This run uses the IHP SG13G2 PDK with a modified .lib file. The gates' delay, capacitance and power values were changed, so the results differ from those of the original IHP SG13G2. The other PDK files (.lef, .gds, wire RC) are unchanged.

[src/rtl/hamming74_rx_deframer.sv]
// Hamming(7,4) receive deframer: serial bits -> 7-bit codeword -> corrected 4-bit data, 1 cycle after the 7th bit.
// No input backpressure: a word completing while the output register is held is dropped and overflow pulses.
module hamming74_rx_deframer #(
  parameter int CNT_W = 16
) (
  input  logic             clk,
  input  logic             rst_n,
  input  logic             bit_in,
  input  logic             bit_valid,
  input  logic             sof,
  output logic [3:0]       out_data,
  output logic [2:0]       out_syndrome,
  output logic             out_corrected,
  output logic             out_valid,
  input  logic             out_ready,
  output logic             overflow,
  output logic             framing_err,
  output logic [CNT_W-1:0] corr_count,
  input  logic             clr_count
);

  typedef enum logic {
    HUNT    = 1'b0,
    COLLECT = 1'b1
  } state_t;

  typedef struct packed {
    logic [3:0] data;
    logic [2:0] syndrome;
    logic       corrected;
  } dec_t;

  state_t     state;
  logic [2:0] bit_cnt;
  logic [6:0] sr;
  dec_t       out_q;

  logic [6:0] word;
  logic [6:0] fixed;
  logic [2:0] syn;
  logic       done;
  logic       accept;
  dec_t       dec;

  // Word as it will look once the current bit is shifted in.
  assign word = {sr[5:0], bit_in};
  assign done = bit_valid && !sof && (state == COLLECT) && (bit_cnt == 3'd6);

  assign syn[0] = word[0] ^ word[2] ^ word[4] ^ word[6];
  assign syn[1] = word[1] ^ word[2] ^ word[5] ^ word[6];
  assign syn[2] = word[3] ^ word[4] ^ word[5] ^ word[6];

  // The syndrome equals the 1-based position of the erroneous bit.
  always_comb begin
    fixed = word;
    if (syn != 3'd0) begin
      fixed[syn - 3'd1] = ~word[syn - 3'd1];
    end
  end

  always_comb begin
    dec           = '0;
    dec.data      = {fixed[6], fixed[5], fixed[4], fixed[2]};
    dec.syndrome  = syn;
    dec.corrected = (syn != 3'd0);
  end

  assign accept = done && (!out_valid || out_ready);

  always_ff @(posedge clk) begin
    if (!rst_n) begin
      state       <= HUNT;
      bit_cnt     <= 3'd0;
      sr          <= 7'd0;
      out_q       <= '0;
      out_valid   <= 1'b0;
      overflow    <= 1'b0;
      framing_err <= 1'b0;
      corr_count  <= '0;
    end else begin
      overflow    <= done && !accept;
      framing_err <= bit_valid && sof && (state == COLLECT) && (bit_cnt != 3'd0);

      if (bit_valid) begin
        sr <= word;
        if (sof) begin
          state   <= COLLECT;
          bit_cnt <= 3'd1;
        end else if (state == COLLECT) begin
          bit_cnt <= (bit_cnt == 3'd6) ? 3'd0 : bit_cnt + 3'd1;
        end
      end

      if (accept) begin
        out_q     <= dec;
        out_valid <= 1'b1;
      end else if (out_ready) begin
        out_valid <= 1'b0;
      end

      if (clr_count) begin
        corr_count <= '0;
      end else if (accept && dec.corrected && !(&corr_count)) begin
        corr_count <= corr_count + CNT_W'(1);
      end
    end
  end

  assign out_data      = out_q.data;
  assign out_syndrome  = out_q.syndrome;
  assign out_corrected = out_q.corrected;

endmodule

[config.mk]
export PLATFORM = ihp-sg13g2
export DESIGN_NAME = hamming74_rx_deframer
export DESIGN_NICKNAME = d
export VERILOG_FILES = /design/src/rtl/hamming74_rx_deframer.sv
export SDC_FILE = /design/constraint.sdc
export NUM_CORES = 1
export LEC_CHECK = 0
export BUFFER_PORTS_ARGS = -buffer_cell sg13g2_buf_4
export CORE_MARGIN = 24
export CORE_UTILIZATION = 52
export CTS_BUF_LIST = sg13g2_buf_16
export CTS_CLUSTER_DIAMETER = 50
export DETAILED_ROUTE_END_ITERATION = 12
export LIB_FILES = /design/modified/sg13g2_stdcell_typ_1p20V_25C.lib
export PLACE_DENSITY = 0.82
export SETUP_SLACK_MARGIN = 0.3
export SLEW_MARGIN = 20
export SYNTH_ARGS = -nofsm -noshare
export SYNTH_HDL_FRONTEND = slang
export SYNTH_SLANG_ARGS = --single-unit
[constraint.sdc]
create_clock -name clk -period 1.2 [get_ports clk]
set_input_delay 0.36 -clock clk [delete_from_list [all_inputs] [get_ports clk]]
set_output_delay 0.36 -clock clk [all_outputs]
set_load 0.05 [all_outputs]
[ihp-sg13g2_excerpts/config.mk]
# Some lines of ihp-sg13g2/config.mk
# A value set with ?= is a default, which the design's own settings replace.
export DONT_USE_CELLS += \
sg13g2_lgcp_1 \
sg13g2_sighold \
sg13g2_slgcp_1 \
sg13g2_dfrbp_2
export IO_PLACER_V ?= Metal2
export IO_PLACER_H ?= Metal3
export MIN_ROUTING_LAYER    ?= Metal2
export MAX_ROUTING_LAYER    ?= Metal5
[ihp-sg13g2_excerpts/tech.lef]
# Some lines of ihp-sg13g2/lef/sg13g2_tech.lef
LAYER Metal1
  TYPE ROUTING ;
  DIRECTION HORIZONTAL ;
  PITCH 0.42 ;
  WIDTH 0.16 ;
END Metal1
LAYER Metal2
  TYPE ROUTING ;
  DIRECTION VERTICAL ;
  PITCH 0.48 ;
  WIDTH 0.20 ;
END Metal2
LAYER Metal3
  TYPE ROUTING ;
  DIRECTION HORIZONTAL ;
  PITCH 0.42 ;
  WIDTH 0.20 ;
END Metal3
LAYER Metal4
  TYPE ROUTING ;
  DIRECTION VERTICAL ;
  PITCH 0.48 ;
  WIDTH 0.20 ;
END Metal4
LAYER Metal5
  TYPE ROUTING ;
  DIRECTION HORIZONTAL ;
  PITCH 0.42 ;
  WIDTH 0.20 ;
END Metal5
# Some lines of ihp-sg13g2/lef/sg13g2_stdcell.lef
SITE CoreSite
  CLASS CORE ;
  SIZE 0.48 BY 3.78 ;
END CoreSite
[ihp-sg13g2_excerpts/setRC.tcl]
# Some lines of ihp-sg13g2/setRC.tcl
# Resistance in kohm and capacitance in pF, per um of wire. Final timing uses extracted values instead.
set_layer_rc -layer Metal2 -resistance 2.53519E-03 -capacitance 1.69121E-04
set_layer_rc -layer Metal3 -resistance 1.54329E-03 -capacitance 1.82832E-04
set_layer_rc -layer Metal4 -resistance 6.31424E-04 -capacitance 1.66454E-04
set_layer_rc -layer Metal5 -resistance 6.84051E-04 -capacitance 8.57431E-05
set_wire_rc -signal -resistance 2.07259E-03 -capacitance 1.73072E-04
set_wire_rc -clock -resistance 2.48603E-03 -capacitance 1.44812E-04
[ihp-sg13g2_excerpts/modified/cells.lib]
/* modified .lib (not the original values) */
/* An excerpt, not the whole library; the values are the modified ones that the flow read. Cells:
   for some kinds of gate, the type with the most instances after synthesis of the first run. It
   also covers part of the worst setup path after layout of the first run. Delay tables are given
   for some arcs of that path, cut to the rows and columns near its slews and loads. Where several
   tables fit an arc's edges, the slowest sets its delay; tables that set no delay on this path are
   left out. The other tables are samples, cut to their first index points. Everything else is left
   out. */
/* /design/modified/sg13g2_stdcell_typ_1p20V_25C.lib (modified) */
library (sg13g2_stdcell_typ_1p20V_25C) {
  delay_model : table_lookup;
  capacitive_load_unit (1,pf);
  leakage_power_unit : "1pW";
  time_unit : "1ns";
  voltage_unit : "1V";
  nom_voltage : 1.2;
  power_lut_template (POWER_7x7ds1) {
    variable_1 : input_transition_time;
    variable_2 : total_output_net_capacitance;
  }
  lu_table_template (TIMING_DELAY_7x7ds1) {
    variable_1 : input_net_transition;
    variable_2 : total_output_net_capacitance;
  }
  power_lut_template (passive_POWER_7x1ds1) {
    variable_1 : input_transition_time;
  }
  cell (sg13g2_a21oi_1) {
    area : 9.072;
    cell_leakage_power : 244.981;
    pin (Y) {
      direction : "output";
      function : "!((A1*A2)+B1)";
      internal_power () {
        related_pin : "B1";
        rise_power (POWER_7x7ds1) {
          index_1 ("0.0186, 0.0966");
          index_2 ("0.001, 0.0234");
          values ( \
            "0.00207249, 0.002486", \
            "0.00201756, 0.00225601" \
          );
        }
      }
    }
    pin (A1) {
      direction : "input";
      capacitance : 0.00301392;
      rise_capacitance : 0.00298592;
      fall_capacitance : 0.00304192;
    }
    pin (A2) {
      direction : "input";
      capacitance : 0.00304949;
      rise_capacitance : 0.00309582;
      fall_capacitance : 0.00300316;
    }
    pin (B1) {
      direction : "input";
      capacitance : 0.00287829;
      rise_capacitance : 0.0029488;
      fall_capacitance : 0.00280779;
    }
  }
  cell (sg13g2_a21oi_2) {
    area : 14.5152;
    pin (Y) {
      direction : "output";
      function : "!((A1*A2)+B1)";
      timing () {
        related_pin : "A1";
        timing_sense : negative_unate;
        timing_type : combinational;
        cell_rise (TIMING_DELAY_7x7ds1) {
          index_1 ("0.0186, 0.0966");
          index_2 ("0.001, 0.0468");
          values ( \
            "0.0465312, 0.194587", \
            "0.0733547, 0.229873" \
          );
        }
      }
    }
    pin (A1) {
      direction : "input";
      capacitance : 0.00581304;
      rise_capacitance : 0.00575811;
      fall_capacitance : 0.00586796;
    }
    pin (A2) {
      direction : "input";
      capacitance : 0.00608028;
      rise_capacitance : 0.00617136;
      fall_capacitance : 0.0059892;
    }
    pin (B1) {
      direction : "input";
      capacitance : 0.00564011;
      rise_capacitance : 0.00578165;
      fall_capacitance : 0.00549856;
    }
  }
  cell (sg13g2_a22oi_1) {
    area : 10.8486;
    pin (Y) {
      direction : "output";
      function : "!((A1*A2)+(B1*B2))";
      timing () {
        related_pin : "B2";
        timing_sense : negative_unate;
        timing_type : combinational;
        when : "(A1 * !A2)";
        cell_rise (TIMING_DELAY_7x7ds1) {
          index_1 ("0.0186, 0.0966");
          index_2 ("0.001, 0.0234, 0.039");
          values ( \
            "0.0532757, 0.197608, 0.295758", \
            "0.0836229, 0.236152, 0.334682" \
          );
        }
      }
    }
    pin (A1) {
      direction : "input";
      capacitance : 0.00310361;
      rise_capacitance : 0.00308057;
      fall_capacitance : 0.00312665;
    }
    pin (A2) {
      direction : "input";
      capacitance : 0.00309569;
      rise_capacitance : 0.00314706;
      fall_capacitance : 0.00304433;
    }
    pin (B1) {
      direction : "input";
      capacitance : 0.00303787;
      rise_capacitance : 0.00317505;
      fall_capacitance : 0.0029007;
    }
    pin (B2) {
      direction : "input";
      capacitance : 0.00301539;
      rise_capacitance : 0.00307879;
      fall_capacitance : 0.002952;
    }
  }
  cell (sg13g2_and2_1) {
    area : 9.072;
    cell_leakage_power : 349.529;
    pin (X) {
      direction : "output";
      function : "(A*B)";
      timing () {
        related_pin : "A";
        timing_sense : positive_unate;
        timing_type : combinational;
        cell_rise (TIMING_DELAY_7x7ds1) {
          index_1 ("0.0186, 0.0966");
          index_2 ("0.001, 0.0234");
          values ( \
            "0.0775681, 0.158046", \
            "0.11523, 0.196847" \
          );
        }
      }
    }
    pin (A) {
      direction : "input";
      capacitance : 0.00279682;
      rise_capacitance : 0.00279881;
      fall_capacitance : 0.00279481;
    }
    pin (B) {
      direction : "input";
      capacitance : 0.00278973;
      rise_capacitance : 0.00284845;
      fall_capacitance : 0.00273101;
    }
  }
  cell (sg13g2_buf_1) {
    area : 7.2576;
    cell_leakage_power : 156.65;
    pin (X) {
      direction : "output";
      function : "A";
    }
    pin (A) {
      direction : "input";
      capacitance : 0.0027387;
      rise_capacitance : 0.0027742;
      fall_capacitance : 0.0027032;
    }
  }
  cell (sg13g2_buf_4) {
    area : 14.5152;
    pin (X) {
      direction : "output";
      function : "A";
      timing () {
        related_pin : "A";
        timing_sense : positive_unate;
        timing_type : combinational;
        cell_rise (TIMING_DELAY_7x7ds1) {
          index_1 ("0.0186, 0.0966, 0.174, 0.3294");
          index_2 ("0.001, 0.0936");
          values ( \
            "0.0581074, 0.120107", \
            "0.0923008, 0.15527", \
            "0.116497, 0.181494", \
            "0.152533, 0.221931" \
          );
        }
      }
    }
    pin (A) {
      direction : "input";
      capacitance : 0.0044796;
      rise_capacitance : 0.00466963;
      fall_capacitance : 0.00428958;
    }
  }
  cell (sg13g2_dfrbpq_1) {
    area : 48.9888;
    cell_leakage_power : 750.459;
    pin (Q) {
      direction : "output";
      function : "IQ";
    }
    pin (CLK) {
      direction : "input";
      capacitance : 0.00238192;
      rise_capacitance : 0.00255364;
      fall_capacitance : 0.00218159;
      internal_power () {
        rise_power (passive_POWER_7x1ds1) {
          index_1 ("0.0186, 0.0966, 0.174");
          values ( \
            "0.0106049, 0.0102341, 0.0102594" \
          );
        }
      }
    }
    pin (D) {
      direction : "input";
      capacitance : 0.00122087;
      rise_capacitance : 0.0012122;
      fall_capacitance : 0.00122956;
    }
    pin (RESET_B) {
      direction : "input";
      capacitance : 0.00437453;
      rise_capacitance : 0.00438307;
      fall_capacitance : 0.00436741;
    }
    ff (IQ,IQN) {
      clear : "RESET_B'";
      clocked_on : "CLK";
      next_state : "D";
    }
  }
  cell (sg13g2_dfrbpq_2) {
    area : 50.8032;
    pin (Q) {
      direction : "output";
      function : "IQ";
      timing () {
        related_pin : "CLK";
        timing_sense : non_unate;
        timing_type : rising_edge;
        cell_fall (TIMING_DELAY_7x7ds1) {
          index_1 ("0.0186, 0.0966");
          index_2 ("0.001, 0.0468");
          values ( \
            "0.196819, 0.270419", \
            "0.24116, 0.314675" \
          );
        }
      }
    }
    pin (CLK) {
      direction : "input";
      capacitance : 0.00238999;
      rise_capacitance : 0.002562;
      fall_capacitance : 0.00218931;
    }
    pin (D) {
      direction : "input";
      capacitance : 0.00122402;
      rise_capacitance : 0.00121546;
      fall_capacitance : 0.00123259;
    }
    pin (RESET_B) {
      direction : "input";
      capacitance : 0.00441242;
      rise_capacitance : 0.00442133;
      fall_capacitance : 0.004405;
    }
    ff (IQ,IQN) {
      clear : "RESET_B'";
      clocked_on : "CLK";
      next_state : "D";
    }
  }
  cell (sg13g2_inv_1) {
    area : 5.4432;
    cell_leakage_power : 119.706;
    pin (Y) {
      direction : "output";
      function : "!(A)";
      timing () {
        related_pin : "A";
        timing_sense : negative_unate;
        timing_type : combinational;
        cell_rise (TIMING_DELAY_7x7ds1) {
          index_1 ("0.0186, 0.0966");
          index_2 ("0.001, 0.0234, 0.039");
          values ( \
            "0.0207703, 0.0857459, 0.129418", \
            "0.0402317, 0.128653, 0.174065" \
          );
        }
      }
    }
    pin (A) {
      direction : "input";
      capacitance : 0.00352696;
      rise_capacitance : 0.00359062;
      fall_capacitance : 0.00346332;
    }
  }
  cell (sg13g2_mux2_1) {
    area : 18.144;
    cell_leakage_power : 591.214;
    pin (X) {
      direction : "output";
      function : "(!S*A0)+(S*A1)";
      timing () {
        related_pin : "A0";
        timing_sense : positive_unate;
        timing_type : combinational;
        cell_rise (TIMING_DELAY_7x7ds1) {
          index_1 ("0.0186, 0.0966, 0.174");
          index_2 ("0.001, 0.0234, 0.039");
          values ( \
            "0.0878716, 0.166418, 0.21579", \
            "0.127371, 0.206288, 0.255768", \
            "0.154251, 0.234161, 0.283799" \
          );
        }
      }
    }
    pin (A0) {
      direction : "input";
      capacitance : 0.00328105;
      rise_capacitance : 0.00333115;
      fall_capacitance : 0.00323093;
    }
    pin (A1) {
      direction : "input";
      capacitance : 0.00340384;
      rise_capacitance : 0.00345374;
      fall_capacitance : 0.00335394;
    }
    pin (S) {
      direction : "input";
      capacitance : 0.00595937;
      rise_capacitance : 0.00601398;
      fall_capacitance : 0.00590476;
    }
  }
  cell (sg13g2_nand4_1) {
    area : 10.8864;
    cell_leakage_power : 195.964;
    pin (Y) {
      direction : "output";
      function : "!(A*B*C*D)";
      timing () {
        related_pin : "A";
        timing_sense : negative_unate;
        timing_type : combinational;
        cell_rise (TIMING_DELAY_7x7ds1) {
          index_1 ("0.0186, 0.0966, 0.174");
          index_2 ("0.001, 0.0234, 0.039");
          values ( \
            "0.0261642, 0.0871223, 0.128629", \
            "0.0504243, 0.128638, 0.171398", \
            "0.0624687, 0.161745, 0.209274" \
          );
        }
      }
    }
    pin (A) {
      direction : "input";
      capacitance : 0.00281361;
      rise_capacitance : 0.00284442;
      fall_capacitance : 0.00278279;
    }
    pin (B) {
      direction : "input";
      capacitance : 0.00295013;
      rise_capacitance : 0.00304484;
      fall_capacitance : 0.00285542;
    }
    pin (C) {
      direction : "input";
      capacitance : 0.00296849;
      rise_capacitance : 0.00307565;
      fall_capacitance : 0.00286133;
    }
    pin (D) {
      direction : "input";
      capacitance : 0.00293935;
      rise_capacitance : 0.00305884;
      fall_capacitance : 0.00281987;
    }
  }
  cell (sg13g2_nor2_1) {
    area : 7.2576;
    cell_leakage_power : 174.139;
    pin (Y) {
      direction : "output";
      function : "!(A+B)";
      timing () {
        related_pin : "A";
        timing_sense : negative_unate;
        timing_type : combinational;
        cell_rise (TIMING_DELAY_7x7ds1) {
          index_1 ("0.0186, 0.0966");
          index_2 ("0.001, 0.0234");
          values ( \
            "0.0369142, 0.152167", \
            "0.0577373, 0.179555" \
          );
        }
      }
    }
    pin (A) {
      direction : "input";
      capacitance : 0.0035576;
      rise_capacitance : 0.00352425;
      fall_capacitance : 0.00359094;
    }
    pin (B) {
      direction : "input";
      capacitance : 0.0034153;
      rise_capacitance : 0.00350154;
      fall_capacitance : 0.00332905;
    }
  }
  cell (sg13g2_o21ai_1) {
    area : 9.072;
    cell_leakage_power : 207.69;
    pin (Y) {
      direction : "output";
      function : "!((A1+A2)*B1)";
      timing () {
        related_pin : "A2";
        timing_sense : negative_unate;
        timing_type : combinational;
        cell_fall (TIMING_DELAY_7x7ds1) {
          index_1 ("0.0186, 0.0966");
          index_2 ("0.001, 0.0234");
          values ( \
            "0.0401088, 0.136346", \
            "0.0638169, 0.172116" \
          );
        }
      }
      internal_power () {
        related_pin : "B1";
        rise_power (POWER_7x7ds1) {
          index_1 ("0.0186, 0.0966");
          index_2 ("0.001, 0.0234, 0.039");
          values ( \
            "0.00160531, 0.00209212, 0.00208489", \
            "0.00145993, 0.00186839, 0.00190533" \
          );
        }
      }
    }
    pin (A1) {
      direction : "input";
      capacitance : 0.00310183;
      rise_capacitance : 0.00318705;
      fall_capacitance : 0.00301661;
    }
    pin (A2) {
      direction : "input";
      capacitance : 0.00307335;
      rise_capacitance : 0.00324534;
      fall_capacitance : 0.00290137;
    }
    pin (B1) {
      direction : "input";
      capacitance : 0.00295286;
      rise_capacitance : 0.00303565;
      fall_capacitance : 0.00287007;
    }
  }
  cell (sg13g2_or3_1) {
    area : 12.7008;
    cell_leakage_power : 259.696;
    pin (X) {
      direction : "output";
      function : "(A+B+C)";
    }
    pin (A) {
      direction : "input";
      capacitance : 0.00246452;
      rise_capacitance : 0.00247457;
      fall_capacitance : 0.00245448;
    }
    pin (B) {
      direction : "input";
      capacitance : 0.00240125;
      rise_capacitance : 0.00243616;
      fall_capacitance : 0.00236634;
    }
    pin (C) {
      direction : "input";
      capacitance : 0.00228293;
      rise_capacitance : 0.00237442;
      fall_capacitance : 0.00219144;
    }
  }
  cell (sg13g2_or3_2) {
    area : 14.5152;
    pin (X) {
      direction : "output";
      function : "(A+B+C)";
      timing () {
        related_pin : "C";
        timing_sense : positive_unate;
        timing_type : combinational;
        cell_fall (TIMING_DELAY_7x7ds1) {
          index_1 ("0.0186, 0.0966");
          index_2 ("0.001, 0.0468");
          values ( \
            "0.116249, 0.188223", \
            "0.139772, 0.211594" \
          );
        }
      }
    }
    pin (A) {
      direction : "input";
      capacitance : 0.00245641;
      rise_capacitance : 0.00246428;
      fall_capacitance : 0.00244852;
    }
    pin (B) {
      direction : "input";
      capacitance : 0.00239546;
      rise_capacitance : 0.00242851;
      fall_capacitance : 0.00236241;
    }
    pin (C) {
      direction : "input";
      capacitance : 0.00227687;
      rise_capacitance : 0.00237025;
      fall_capacitance : 0.0021835;
    }
  }
  cell (sg13g2_tiehi) {
    area : 7.2576;
    cell_leakage_power : 96.3897;
    pin (L_HI) {
      direction : "output";
      function : "1";
    }
  }
  cell (sg13g2_xnor2_1) {
    area : 14.5152;
    cell_leakage_power : 233.72;
    pin (Y) {
      direction : "output";
      function : "!(A^B)";
      timing () {
        related_pin : "B";
        timing_sense : positive_unate;
        timing_type : combinational;
        when : "A";
        cell_fall (TIMING_DELAY_7x7ds1) {
          index_1 ("0.0186, 0.0966");
          index_2 ("0.001, 0.0234, 0.039");
          values ( \
            "0.0683429, 0.15503, 0.215471", \
            "0.0987601, 0.18774, 0.24839" \
          );
        }
      }
    }
    pin (A) {
      direction : "input";
      capacitance : 0.00539692;
      rise_capacitance : 0.00542878;
      fall_capacitance : 0.00536506;
    }
    pin (B) {
      direction : "input";
      capacitance : 0.00488478;
      rise_capacitance : 0.00490523;
      fall_capacitance : 0.00486433;
    }
  }
}
Results with the modified .lib:
Word level (Yosys, flattened, before mapping)
Cells that the tools add are included.
{ "classes": {"n_addsub": 3, "magnitude_cmp": 2, "eq_ne": 1, "muxes": 11, "bitwise_logic": 11, "n_reduce_logical": 24} }
{ "op_table": {"columns": ["op", "n"], "rows": [
  ["$add A16 B1 Y16 const B", 1],
  ["$reduce_and A16 Y1", 1],
  ["$logic_and A1 B1 Y1", 11],
  ["$mux W3", 3],
  ["$xor A1 B1 Y1", 9],
  ["$bwmux W7", 1],
  ["$mux W7", 1],
  ["$reduce_bool A3 Y1", 2],
  ["$logic_not A1 Y1", 4],
  ["$lt A3 B4 Y1 const B", 1],
  ["$mux W1", 4],
  ["$reduce_and A2 Y1", 2],
  ["$reduce_bool A2 Y1", 2],
  ["$add A3 B1 Y3 const B", 1],
  ["$bmux W1 S3", 1],
  ["$demux W1 S3", 1],
  ["$eq A3 B3 Y1 const B", 1],
  ["$ge A3 B1 Y1 const B", 1],
  ["$sub A3 B1 Y3 const B", 1],
  ["$not A1 Y1", 2],
  ["$reduce_or A2 Y1", 1],
  ["$logic_or A1 B1 Y1", 1]
]} }
{ "totals": {"register_bits": 37, "output_inout_bits": 27, "word_cells": 62} }

Logic depth before layout (Yosys ltp)
Gate-level depths: netlist of the first run.
{ "logic_depth": {"word_depth": 10, "mapped_depth": 7, "ltp_nobuf": 5} }

Least setup slack after synthesis of the first run
OpenSTA, ideal clock, no wires.
{ "synth_path": {"path_type": "register to register", "start": "register corr_count[0]", "end": "register corr_count[14]", "setup_ns": 0.146, "arrival_ns": 1.220, "t_required_ns": 1.054, "slack_ns": -0.165, "path_stages_with_launch": 6, "period_less_slack_ns": 1.365, "cell_sequence": "dfrbpq_1 nand4_1 nor3_2 nand4_1 nor2_1 mux2_1"} }
{ "synth_via": {"elab_chain_len": 3, "elab_cells_between_ends": 4, "cone_classes": "1 x add/sub; 3 x reduce/logical"} }
{ "synth_rtl": {"columns": ["item", "line", "source"], "rows": [
  ["start, declared", "18", "output logic [CNT_W-1:0] corr_count,"],
  ["start signal, assigned", "104", "corr_count <= corr_count + CNT_W'(1);"],
  ["branches (longest 3 deep; another with $add A16 B1 Y16)", null, null]
]} }
Parallel ways; which one is timed is not known.
A chain may end at the register's enable or synchronous reset.

Final worst setup path of the first run
{ "layout_path": {"start": "register sr[5]", "end": "register corr_count[0]"} }
{ "layout_via": {"elab_chain_len": 4, "elab_cells_between_ends": 6, "cone_classes": "3 x bitwise; 3 x reduce/logical"} }
{ "layout_rtl": {"columns": ["item", "line", "source"], "rows": [
  ["start, declared", "35", "logic [6:0] sr;"],
  ["start signal, assigned", "85", "sr <= word;"],
  ["$xor A1 B1 Y1, on equally long branches", "49, 50, 51", null],
  ["$reduce_bool A3 Y1 (*)", "65", "dec.corrected = (syn != 3'd0);"],
  ["$logic_and A1 B1 Y1 (*) (2 in a row)", "103", "end else if (accept && dec.corrected && !(&corr_count)) begin"]
]} }
Mark *: on every way between the ends. The rest lies on a longest branch, timed or not.

Use of the excerpt's cells after synthesis of the first run
{ "synth_cells_by_type": {"columns": ["cell_type", "n", "total_area_um2"], "rows": [
  ["dfrbpq_1", 37, 1812.6],
  ["o21ai_1", 23, 208.7],
  ["a21oi_1", 18, 163.3],
  ["nand4_1", 15, 163.3],
  ["a21oi_2", 13, 188.7],
  ["or3_1", 10, 127.0],
  ["nor2_1", 10, 72.6],
  ["and2_1", 9, 81.6],
  ["xnor2_1", 8, 116.1],
  ["buf_1", 7, 50.8],
  ["inv_1", 6, 32.7],
  ["or3_2", 4, 58.1],
  ["a22oi_1", 3, 32.5],
  ["mux2_1", 1, 18.1],
  ["tiehi", 1, 7.3],
  ["types not in the excerpt (19)", 66, 687.7],
  ["total", 231, 3821.0]
]} }

Slew, load and delay along the final worst setup path of the first run
With extracted wires. A load is pins plus wire; the timer also models wire resistance, so a delay can differ from the table's value at that load.
{ "layout_launch": {"path_type": "register to register", "launch_clk_at_ns": 0.1324} }
{ "layout_path_arcs": {"columns": ["cell_type", "pins", "edges", "input_wire_delay_ns", "input_slew_ns", "load_pF", "arc_delay_ns"], "rows": [
  ["dfrbpq_2", "CLK->Q", "rise->fall", 0.0000, 0.0186, 0.0247, 0.2346],
  ["xnor2_1", "B->Y", "fall->fall", 0.0004, 0.0594, 0.0133, 0.1326],
  ["buf_2", "A->X", "fall->fall", 0.0001, 0.0905, 0.0102, 0.0877],
  ["or3_2", "C->X", "fall->fall", 0.0002, 0.0248, 0.0038, 0.1226],
  ["a22oi_1", "B2->Y", "fall->rise", 0.0000, 0.0333, 0.0084, 0.1069],
  ["buf_4", "A->X", "rise->rise", 0.0001, 0.1203, 0.0757, 0.1506],
  ["buf_8", "A->X", "rise->rise", 0.0003, 0.0750, 0.0260, 0.0762],
  ["o21ai_1", "A2->Y", "rise->fall", 0.0005, 0.0232, 0.0106, 0.0828],
  ["a21oi_2", "A1->Y", "fall->rise", 0.0001, 0.0828, 0.0050, 0.0822]
]} }
{ "layout_capture": {"arrival_ns": 1.2105, "t_required_ns": 1.1861, "slack_ns": -0.0245} }

Results with the modified .lib:
==> results of run 1 <==
## power breakdown
group | internal, mW | switching [mW]
Sequential | 1.62 | 0.00395
Combinational | 0.0848 | 0.101
Clock | 0.809 | 0.461
## sequential cells by signal, summed over array words and instances (netlist names)
register       cells
out_data           4
corr_count        16
sr                 6
framing_err        1
out_corrected      1
out_valid          1
bit_cnt            3
state              1
out_syndrome       3
overflow           1
## layout by cell type (no fill, tap or decap), types with 4 or more instances in the layout
cell type	count
sg13g2_buf_4	23
sg13g2_o21ai_1	23
sg13g2_tiehi	37
sg13g2_nor2b_1	4
sg13g2_buf_16	14
sg13g2_a21oi_1	15
sg13g2_xor2_1	4
sg13g2_a21oi_2	16
sg13g2_or3_1	10
sg13g2_inv_1	13
sg13g2_dfrbpq_1	16
sg13g2_buf_1	46
sg13g2_buf_8	22
sg13g2_buf_2	16
sg13g2_nand4_1	15
sg13g2_and2_1	9
sg13g2_or3_2	4
sg13g2_nor2_1	8
sg13g2_nand2b_1	14
sg13g2_dfrbpq_2	21
sg13g2_nand3_1	9
sg13g2_nand2_1	8
sg13g2_xnor2_1	8
## logic make-up after synthesis
logic type / count (synthesis) / share of synthesized area, %
buffers and inverters: 18 / 3.751
DFF: 37 / 47.44
muxes: 1 / 0.4748
xor gates and xnor gates: 12 / 4.559
other: 1 / 0.1899
and+or+nand+nor: 102 / 27.02
AOI/OAI and AO/OA: 60 / 16.57
## area by class of cell
type                            count  area [um2]
Clock inverter                      7       38.10
Multi-Input combinational cell    175        1896
Fill cell                         248        1052
Timing Repair Buffer              112        1559
Inverter                            6       32.66
Tie cell                           37       268.5
Clock buffer                        9       408.2
Sequential cell                    37        1851
## worst register-to-register path, stage delays in order (launching register included)
cell and delay, ns:
sg13g2_dfrbpq_2 0.23, sg13g2_xnor2_1 0.13, sg13g2_buf_2 0.09, sg13g2_or3_2 0.12, sg13g2_a22oi_1 0.11, sg13g2_buf_4 0.15, sg13g2_buf_8 0.08, sg13g2_o21ai_1 0.08
sg13g2_a21oi_2 0.08
## metal layers
| metal | share of wire [%] | vias to the layer above |
|---|---|---|
| Metal2 | 57 | 917 |
| Metal4 | 4.1 | 2 |
| Metal1 | - | 1121 |
| Metal3 | 38 | 59 |
| Metal5 | 0.50 | - |
## stage by stage
| stage | area, um2 | TNS [ns] |
|---|---|---|
| floorplan | 4135 | -0.1661 |
| global placement | 4906 | -1.459 |
| detailed placement | 4906 | -2.025 |
| CTS | 5788 | 0 |
| global route | 6053 | -0.9575 |
| finish | 6053 | -0.03519 |
## what timing repair did
item	4_1_cts	5_1_grt
pin swaps	18	28
gates resized for setup	42	27
hold endpoints to repair	0	0
setup buffers	20	6
setup endpoints to repair	35	34
cloned	0	0
## worst max-delay path by stage
stage | endpoint | slack, ns | cells after the start
after floorplan | corr_count[14] | -0.03 | 5
after global placement | corr_count[14] | -0.10 | 7
after detailed placement | corr_count[14] | -0.12 | 7
after CTS | corr_count[0] | 0.05 | 8
after global routing | corr_count[0] | -0.07 | 8
final | corr_count[0] | -0.02 | 8
==> results.txt, run 1 <==
- The die covers 17,880 um2.
- Number of distinct library cell variants in the gate-level netlist after synthesis: 34
* Post-route non-filler standard cell count: about 380
- 34 I/O pins were placed.
- The largest total area in the synthesized netlist belongs to sg13g2_dfrbpq_1.
- Clock network latency to the later pin of the worst-skew pair: 0.14 ns
* Leakage Power: 206.1 nW
* Final GP Congestion: 0.5084
- Using the TritonRoute via totals, the vias-per-cell ratio works out to 5.480.
- The first TritonRoute pass finished after 4 iterations.
- After detailed routing, the total wire length is a little under 9000 um.
- Data arrives at the worst endpoint at 1.21 ns.
- After synthesis, the largest area contributor takes up a little under half of total cell area.
- From synthesis to final layout, the design area changed by 58.40%.
- In this run, synthesis produced a sequential element count of 37.
- After global routing, the most crowded layer is Metal2.
* Cells on worst reg2reg path: 8
- The routed layout has between 2,000 and 2,500 vias.
* Tot GR Track Use: under 10%
- No sink is reached through more buffers than the 2 on the longest clock path.
- Final setup violation count: 5
* Chip Height: 133.7 um
* Portion of the post-synthesis area used by sequential elements: approximately 47%
- In the final routing, the length of wire on Metal2 measures 4944 um.
- For this run the aggregate overflow at the end of global routing stands at 0.
* CP Capture Type: register
- Wire length of the first global-routing pass: about 13,000 um
- TritonCTS built the clock tree.
* Number of rows created at floorplan: 22
- Number of instances in the synthesized netlist: 231
- Worst hold slack across all endpoints: approximately 0.35 ns
- After layout, the worst path uses 102.0% of the clock period.
- Clock sink count: 37
* Min-delay src: out_syndrome[1]
- After layout, the worst setup slack is -0.02446 ns.
* Critical path class: reg -> reg
- Root Driver: sg13g2_buf_16
- Delay of the slowest critical-path stage: ~0.23 ns
* Top area cells in the synthesized netlist: sg13g2_dfrbpq_1 (47%), sg13g2_o21ai_1 (5.5%), sg13g2_a21oi_2 (4.9%), sg13g2_a21oi_1 (4.3%), sg13g2_nand4_1 (4.3%)
- Drc violations: 0
* Result of the run: complete, but fails checks
* Largest net degree at the start of global routing: 9
- Actual slew at the worst max-slew pin: 0.1724 ns
- Buffer and inverter count on the worst path: 3
- Detailed placement HPWL: 5662 um
- For this run, the top clock speed supported by timing is 0.8167 GHz.
* Cell breakdown of the critical path: xnor2_1, buf_2, or3_2, a22oi_1, buf_4, buf_8, o21ai_1, a21oi_2
* Total Nets Final: 385
* Reg-to-reg startpoint: sr[5]
- Number of well taps: 0
- Once placement completed, the tool counted placed cells totaling 341.
* FF-to-FF End: corr_count[0]
* Total CTS buffers: 9
* Min-delay worst type: reg -> reg
- The worst-case IR drop observed on VDD is 0.007842 V.
* Global Route Metal3 Usage: 8.596%
* Hold Path Sink: out_syndrome[1]
* Hold-fix buffer count after cts: 0
* Cell Area, Synth: 3821 um2
* Starting utilization of the core area: 53.78%
- The commonest cells after synthesis are sg13g2_dfrbpq_1 (37), sg13g2_o21ai_1 (23), sg13g2_a21oi_1 (18).
- Width of the chip: roughly 130 um
- The completed layout was analyzed and its total power is 3.081 mW.
- In the global route stage, Metal2 resource usage came out at a little under a fifth.
- Max-slew headroom at the worst pin: between 90 and 100%
* Reg clk slew, reported paths: approximately 0.02 ns
- Setup repair after global routing could not meet its margin everywhere.
- For this design the ratio of total power to cell area is 509.0 nW/um2.
- Routed Antenna Nets: 0
* Layout cell share with drive strength beyond 1: 32.38%
* Sum of Metal3 wire segment lengths after detailed routing: 3303 um
- Number of violations reported at the end of detailed-routing iteration 0: 167
- Count of antenna diodes in the layout: 0
* Critical path launch point type: register
- The H-tree was split into 3 levels.
* Cell with the most instances after synthesis: sg13g2_dfrbpq_1
- The total count of max-transition violations in the final report is 0.
- Max-fanout violation count: 0
- Maximum fanout count along the critical path: 8
- Core area: 7105 um2
* Critical Path Slowest Stage Cell: sg13g2_dfrbpq_2
- The worst hold path was traced through 2 stages.
- The number of antenna violations at the first check in global routing came to 0.
* Shortest period the worst path allows: ~1.2 ns
- Wire length per cell: 22.58 um
- Worst setup timing slack at the placement stage: -0.1213 ns
- The tool flagged a number of max-cap violations equal to 0.
* Metal4 usage: 0%
- Clock skew after layout: around 0.0033 ns
- Once layout is complete, the utilization of the core stands at 85.19%.
- Crit-path leading delay family: buffers and inverters
- In this run the mean area of a mapped cell was 16.54 um2.
- STA puts the critical path data required time at 1.19 ns.
* Worst reg2reg setup slack: -0.02 ns
- In the detailed route, the total length drawn on Metal4 is 356 um.
* Final Hold Violating Endpoints: 0
* Failing checks: negative setup slack
- Count of synthesis-stage warnings from yosys: 1
* Most frequently used flop master after synthesis: sg13g2_dfrbpq_1
* Number of buffer cells added on primary ports: 33
- Number of global-route vias before repair: 2,027
* Startpoint of the most critical setup path: sr[5]
Note: power is estimated with default switching activity, not from simulation.
==> run 2, diff against run 1 <==
CTS_BUF_LIST = unset   (was sg13g2_buf_16)
TNS_END_PERCENT = 20   (was unset)
Results with the modified .lib:
==> run 2 against run 1 <==
Die area is the same; largest cell class unchanged; setup slack lost 0.018 ns; the flow still finishes with violations (negative setup slack); clock-buffer cell count grew 7.
==> results.txt, run 2 (same netlist as run 1, synthesis figures left out) <==
- The core footprint came to 7105 um2 (unchanged).
- Area delta synth->final: 55.27% (was 58.40%)
* Full die area: 17,880 um2 (unchanged)
* Reg power frac: 69.6% (was 52.8%)
- Max cap viols: 0 (unchanged)
- The switching component of the power came to 393.8 uW (was 565.6 uW).
- DP Area: 4971 um2 (was 4906 um2)
* Tot GR Track Use: 6.244% (was 6.374%)
* Worst reg2reg setup slack: -0.04 ns (was -0.02 ns)
- The sequential cell area is 1863 um2 (was 1851 um2).
- The final design area excluding fillers came to 5933 um2 (was 6053 um2).
* Drc violations: 0 (unchanged)
* Actual slew at the worst max-slew pin: 0.1713 ns (was 0.1724 ns)
- The total negative slack for setup checks came to -0.1276 ns (was -0.03519 ns).
* Most frequent cells in the layout: sg13g2_buf_1 (54), sg13g2_tiehi (37), sg13g2_dfrbpq_2 (28), sg13g2_buf_8 (24) (was sg13g2_buf_1 (46), sg13g2_tiehi (37), sg13g2_o21ai_1 (23), sg13g2_buf_4 (23), sg13g2_buf_8 (22))
* Sum of Metal3 wire segment lengths after detailed routing: 3195 um (was 3303 um)
- Reg clk slew, reported paths: 0.03 ns (was 0.02 ns)
- Utilization after layout: 83.50% (was 85.19%)
- Number of antenna violations at the first check in global routing: 0 (unchanged)
* H-Tree Level Count: 3 (unchanged)
- The count of endpoints failing setup in the final report came to 8 (was 5).
* Clock network latency to the later pin of the worst-skew pair: 0.19 ns (was 0.14 ns)
- Setup repair after global routing missed its margin: yes (unchanged).
- Starting utilization of the core area: 53.78% (unchanged)
* Buffer and inverter count on the worst path: 3 (unchanged)
- The sort of element at the end of the critical path was a register (unchanged).
- The startpoint type of the worst setup path is a register (unchanged).
- Layout cell share with drive strength beyond 1: 33.85% (was 32.38%)
- Number of well taps: 0 (unchanged)
* Worst hold slack across all endpoints: 0.3519 ns (was 0.3507 ns)
* Critical path class: reg -> reg (unchanged)
- Clock skew after layout: 0.003681 ns (was 0.003289 ns)
* Leakage Power: 217.1 nW (was 206.1 nW)
* Area taken by multi-input logic gates: 1896 um2 (unchanged)
- The most common library cell in the layout ignoring fill and taps was sg13g2_buf_1 (unchanged).
- Flip-flop count of the largest register after layout: 16 (unchanged)
* FMAX: 0.8051 GHz (was 0.8167 GHz)
- The shortest period the worst path allows is 1.242 ns (was 1.224 ns).
- The count of buffers inserted at the top-level ports was 33 (unchanged).
- Top reg by flops: corr_count (unchanged)
- Wire length of the first global-routing pass: 12,580 um (was 12,670 um)
- The routed wire length on Metal4 is 220 um (was 356 um).
* Number of global-route vias before repair: 2,063 (was 2,027)
- The required time at the worst-slack endpoint came to 1.24 ns (was 1.19 ns).
- The internal power component was 1.934 mW (was 2.515 mW).
- Final Hold Violating Endpoints: 0 (unchanged)
- The proportion of power drawn by combinational gates is 7.3% (was 6.0%).
* Routed via count: 2,109 (was 2,099)
- First drt pass iteration count: 4 (unchanged)
- Wire length per cell: 22.10 um (was 22.58 um)
- The worst setup slack before clock tree synthesis was -0.1622 ns (was -0.1213 ns).
- The number of nets in the layout was 386 (was 385).
- The count of hold-fix buffers inserted at cts was 0 (unchanged).
- The cell row count is 22 (unchanged).
- The DRC violation total after the first TritonRoute iteration came to 146 (was 167).
* DRT Metal2 WL: 5073 um (was 4944 um)
- The maximum number of pins on one net before global-route repair came to 9 (unchanged).
- Period utilization: 103.5% (was 102.0%)
- The worst stage delay on the critical path was 0.23 ns (about the same).
* Result of the run: complete, but fails checks (unchanged)
- CTS tree: done (unchanged)
- I/O pin total: 34 (unchanged)
* Max-fanout violation count: 0 (unchanged)
- Max-slew headroom at the worst pin: 93.17% (was 93.12%)
- The library cell used as clock root buffer was sg13g2_buf_4 (was sg13g2_buf_16).
- Most frequent CP cell: sg13g2_buf_2
- The arrival time at the worst endpoint was 1.28 ns (was 1.21 ns).
- Total CTS buffers: 9 (unchanged)
* # fillers: 251 (was 248)
- The share of power burned in the clock network was 23.1% (was 41.2%).
- Total wire length after detailed routing: 8488 um (was 8649 um)
- The class of the worst hold path is in -> reg (was reg -> reg).
- The weighted congestion reported at the end of routability-driven placement is 0.5009 (was 0.5084).
- The switching power share of the total was 16.92% (was 18.36%).
- Peak supply drop: 0.004919 V (was 0.007842 V)
- Cell breakdown of the critical path: xnor2_1, buf_1, a21o_1, a22oi_1, buf_2, buf_2, o21ai_1, a21oi_1 (was xnor2_1, buf_2, or3_2, a22oi_1, buf_4, buf_8, o21ai_1, a21oi_2)
- The clock sink total came to 37 (unchanged).
- The maximum clock insertion buffer count came to 2 (unchanged).
- The floorplan die width is 133.7 um (unchanged).
* Maximum fanout count along the critical path: 5 (was 8)
- Detailed placement HPWL: 5879 um (was 5662 um)
* Count of antenna diodes in the layout: 0 (unchanged)
* Critical Path Slowest Stage Cell: sg13g2_dfrbpq_2 (unchanged)
- Crit-path leading delay family: compound AO/OA/AOI/OAI gates (was buffers and inverters)
- The minimum setup slack in the final design came to -0.04214 ns (was -0.02446 ns).
* Fin. max-slew vios: 0 (unchanged)
* Routed via count divided by cell count: 5.492 (was 5.480)
- The post-detailed-route count of antenna-violating nets is 0 (unchanged).
- Chip Height: 133.7 um (unchanged)
- Global-route congestion overflow total: 0 (unchanged)
* Failing checks: negative setup slack (unchanged)
- The power per cell area is 392.4 nW/um2 (was 509.0 nW/um2).
==> run 2: cell count changes in the layout (fill, tap and decap cells not counted), sizes merged <==
| cell | change |
|---|---|
| inv | -7 |
| buf | +8 |
==> run 2: layer usage <==
metal   up-vias  share of wire, %  track usage, %
Metal1     1122                 -               -
Metal2      937                60           17.71
Metal3       50                38           8.396
Metal4        0               2.6               0
Metal5        -                 0               0
==> run 2: timing repair <==
item / 4_1_cts / 5_1_grt
setup buffers: 15 / 4
endpoints found under the setup margin: 46 / 52
gates resized for setup: 7 / 85
gates cloned: 0 / 0
pin swaps: 13 / 14
==> run 2: final cells by class <==
class	count	share of cell area [%]
tie cells	37	4.526
inverters	6	0.5505
clock buffers	16	3.058
flip-flops and latches	37	31.41
repair buffers	113	28.50
multi-input cells	175	31.96
==> run 2: power by group through the flow <==
stage	Sequential, mW	Combinational, mW	Clock (mW)
6_report	1.62	0.171	0.538
5_1_grt	1.62	0.188	0.615
4_1_cts	1.62	0.152	0.560
3_5_place_dp	1.63	0.139	0
3_3_place_gp	1.63	0.136	0
2_1_floorplan	1.63	0.0803	0
==> run 2: worst min-delay path, stage by stage <==
cell	delay (ns)
sg13g2_buf_4	0.05
sg13g2_nand2_1	0.03
sg13g2_a21oi_1	0.05
==> run 2: final timing paths <==
path / end / startpoint / depth (start not counted)
worst max register to register: corr_count[1] / sr[1] / 8
worst max-delay path: corr_count[1] / sr[1] / 8
worst min-delay path: sr[0] / bit_in / 3
worst min register to register: sr[3] / sr[2] / 2
==> run 2: per-stage QoR <==
| step | std cells | total power, mW |
|---|---|---|
| after CTS | 380 | 2.329 |
| final | 384 | 2.328 |
| after global routing | 384 | 2.421 |
| after floorplan | 267 | 1.715 |
| after detailed placement | 349 | 1.772 |
| after global placement | 349 | 1.768 |
==> run 3, diff against run 2 <==
--- a/config.mk
+++ b/config.mk
@@ -9,3 +9,3 @@
 export CORE_MARGIN = 24
-export CORE_UTILIZATION = 52
+export CORE_UTILIZATION = 55
 export CTS_CLUSTER_DIAMETER = 50
@@ -13,3 +13,3 @@
 export LIB_FILES = /design/modified/sg13g2_stdcell_typ_1p20V_25C.lib
-export PLACE_DENSITY = 0.82
+export PLACE_DENSITY = 0.83
 export SETUP_SLACK_MARGIN = 0.3
==> constraint.sdc (replaced) <==
create_clock -name clk -period 1.4 [get_ports clk]
set_input_delay 0 -clock clk [delete_from_list [all_inputs] [get_ports clk]]
set_output_delay 0 -clock clk [all_outputs]
set_load 0.1 [all_outputs]
Results with the modified .lib:
==> run 3 against run 2 <==
Setup slack improved by 0.24 ns; largest cell class unchanged; sequential cell count unchanged; die area decreased by 3.5%; final cell count decreased by 3.9%; largest power group unchanged; register-to-register slack improved by 0.24 ns; global-route usage about the same; the flow now finishes without violations; via count decreased by 0.52%; routed wire length decreased by 9.0%; clock power decreased by 16%; critical path depth increased by 3; critical path type unchanged.
==> results.txt, run 3 (same netlist as run 1, synthesis figures left out) <==
* Utilization after layout: 79.60% (was 83.50%)
- Wire length per cell: 20.92 um (was 22.10 um)
* Number of well taps: 0 (unchanged)
* Root Driver: sg13g2_buf_4 (unchanged)
* Shortest period the worst path allows: 1.205 ns (was 1.242 ns)
- The power per cell area was 378.2 nW/um2 (was 392.4 nW/um2).
- The number of detailed-route iterations in the first pass is 4 (unchanged).
* Setup slack of the critical path after layout: 0.1954 ns (was -0.04214 ns)
- Global-route congestion overflow total: 0 (unchanged)
- Cell breakdown of the critical path: xnor2_1, buf_1, buf_1, buf_1, buf_1, buf_1, buf_1, xnor2_1, nand3_1, nand3_1, nor2b_1 (was xnor2_1, buf_1, a21o_1, a22oi_1, buf_2, buf_2, o21ai_1, a21oi_1)
- The number of antenna violations at the first check in global routing was 0 (unchanged).
* Final Hold Violating Endpoints: 0 (unchanged)
- The count of pins on the block boundary came to 34 (unchanged).
- The total CTS buffers was 9 (unchanged).
- Actual slew at the worst max-slew pin: 0.2022 ns (was 0.1713 ns)
- Total wire length after detailed routing: 7721 um (was 8488 um)
- Setup repair after global routing missed its margin: yes (unchanged)
- The post-detailed-route count of antenna-violating nets came to 0 (unchanged).
- The leakage power was 197.9 nW (was 217.1 nW).
* Clock skew after layout: 0.006155 ns (was 0.003681 ns)
* Starting utilization of the core area: 57.97% (was 53.78%)
- The final design area excluding fillers was 5247 um2 (was 5933 um2).
* Area taken by multi-input logic gates: 1862 um2 (was 1896 um2)
- Detailed placement HPWL: 5510 um (was 5879 um)
* Max cap viols: 0 (unchanged)
* Reg-to-reg startpoint: sr[1] (unchanged)
- Routed via count divided by cell count: 5.686 (was 5.492)
- Core area: 6592 um2 (was 7105 um2)
* Full die area: 17,250 um2 (was 17,880 um2)
* Result of the run: finished clean (was complete, but fails checks)
- Min-delay worst type: in -> reg (unchanged)
* Chip Height: 131.4 um (was 133.7 um)
- Clock sink count: 37 (unchanged)
- The number of max-fanout violations in the final report was 0 (unchanged).
- The total power consumption of the routed design is 1.985 mW (was 2.328 mW).
- The path type of the worst setup path is reg -> reg (unchanged).
* Period utilization: 86.04% (was 103.5%)
* Number of rows created at floorplan: 21 (was 22)
- Largest net degree at the start of global routing: 9 (unchanged)
- Flip-flop count of the largest register after layout: 16 (unchanged)
- Commonest non-fill, non-tap cell in the layout: sg13g2_buf_1 (unchanged)
* Min-delay src: clr_count (was bit_in)
* Wire length of the first global-routing pass: 12,330 um (was 12,580 um)
- Cell Count Post-Placement: 312 (was 349)
* FMAX: 0.8302 GHz (was 0.8051 GHz)
- The relative slew slack was 91.94% (was 93.17%).
- The layout-stage area growth over the synthesis result is 37.32% (was 55.27%).
- DP Area: 4663 um2 (was 4971 um2)
* Final GP Congestion: 0.4920 (was 0.5009)
- The number of nets in the layout is 372 (was 386).
- The post-route DRC violation count came to 0 (unchanged).
- CTS tree: done (unchanged)
- Final setup violation count: 0 (was 8)
- The antenna diode count was 0 (unchanged).
- The register containing the most flip-flops in the final layout was corr_count (unchanged).
- Routed via count: 2,098 (was 2,109)
- The worst hold margin is 0.02273 ns (was 0.3519 ns).
* Critical path data arrival time: 1.25 ns (was 1.28 ns)
* Most frequent CP cell: sg13g2_buf_1 (was sg13g2_buf_2)
- The worst setup slack before clock tree synthesis came to 0.07563 ns (was -0.1622 ns).
- The sequential cell area is 1856 um2 (was 1863 um2).
- Post-route non-filler standard cell count: 369 (was 384)
- The global router's overall resource usage came to 6.243% (was 6.244%).
- FF-to-FF End: out_data[3] (was corr_count[1])
- # fillers: 275 (was 251)
* Delay of the slowest critical-path stage: 0.24 ns (was 0.23 ns)
* CP Capture Type: register (unchanged)
- Width of the chip: 131.4 um (was 133.7 um)
- Worst reg2reg setup slack: 0.20 ns (was -0.04 ns)
* Number of buffer cells added on primary ports: 33 (unchanged)
* Number of violations reported at the end of detailed-routing iteration 0: 122 (was 146)
- The deepest level of the CTS H-tree came to 3 (unchanged).
* Critical Path Slowest Stage Cell: sg13g2_dfrbpq_2 (unchanged)
- Instance count along the most critical hold path: 4 (was 3)
- Fin. max-slew vios: 0 (unchanged)
* Sum Neg Setup Slack: 0 ns (was -0.1276 ns)
- The largest vdd supply drop was 0.005931 V (was 0.004919 V).
- The required time at the worst-slack endpoint is 1.45 ns (was 1.24 ns).
- The clock transition at the registers of the reported paths came to 0.03 ns (about the same).
- The path depth of the worst reg2reg path was 11 (was 8).
* Number of global-route vias before repair: 1,999 (was 2,063)
* Clock network latency to the later pin of the worst-skew pair: 0.18 ns (was 0.19 ns)
- Maximum count of clock buffers along a single path: 2 (unchanged)
- The startpoint type of the worst setup path was a register (unchanged).
- Most frequent cells in the layout: sg13g2_buf_1 (58), sg13g2_buf_4 (43), sg13g2_tiehi (37), sg13g2_dfrbpq_2 (24), sg13g2_o21ai_1 (23) (was sg13g2_buf_1 (54), sg13g2_tiehi (37), sg13g2_dfrbpq_2 (28), sg13g2_buf_8 (24))
- Maximum fanout count along the critical path: 4 (was 5)
- The worst hold endpoint was corr_count[8] (was sr[0]).
* Layout cell share with drive strength beyond 1: 26.56% (was 33.85%)
==> run 3: critical path, delay by kind of cell, from the launching register on <==
| kind | cells | cell delay (ns) |
|---|---|---|
| xor+xnor | 2 | 0.23 |
| buf+inv | 6 | 0.39 |
| flops | 1 | 0.24 |
| simple gates | 3 | 0.21 |
==> run 3: timing repair <==
action,4_1_cts,5_1_grt
gates resized for setup,19,1
setup endpoints to repair,24,23
setup buffers,36,3
hold buffers,3,0
hold endpoints to repair,5,0
pin swaps,15,2
==> run 3: per-layer routing <==
metal	track usage, %	wire, um	vias up
Metal5	0	0	-
Metal4	0.2906	480	0
Metal3	8.484	2947	77
Metal2	17.28	4292	925
Metal1	-	-	1096
==> run 3: layout make-up <==
class / instances / area share, %
Clock buffer: 15 / 3.319
Inverter: 6 / 0.6224
Multi-Input combinational cell: 175 / 35.48
Sequential cell: 37 / 35.37
Tie cell: 37 / 5.118
Timing Repair Buffer: 99 / 20.09
==> run 3: how the worst max path moves through the flow <==
stage	start	to
floorplan	corr_count[6]	corr_count[14]
global placement	bit_cnt[1]	corr_count[6]
detailed placement	bit_cnt[1]	corr_count[6]
CTS	sr[3]	out_corrected
global route	sr[1]	out_data[2]
finish	sr[1]	out_data[3]
==> run 3: power breakdown <==
part | total [mW] | switching [mW] | internal [mW]
Sequential | 1.39 | 0.00366 | 1.39
Clock | 0.451 | 0.244 | 0.207
Combinational | 0.144 | 0.0854 | 0.0581
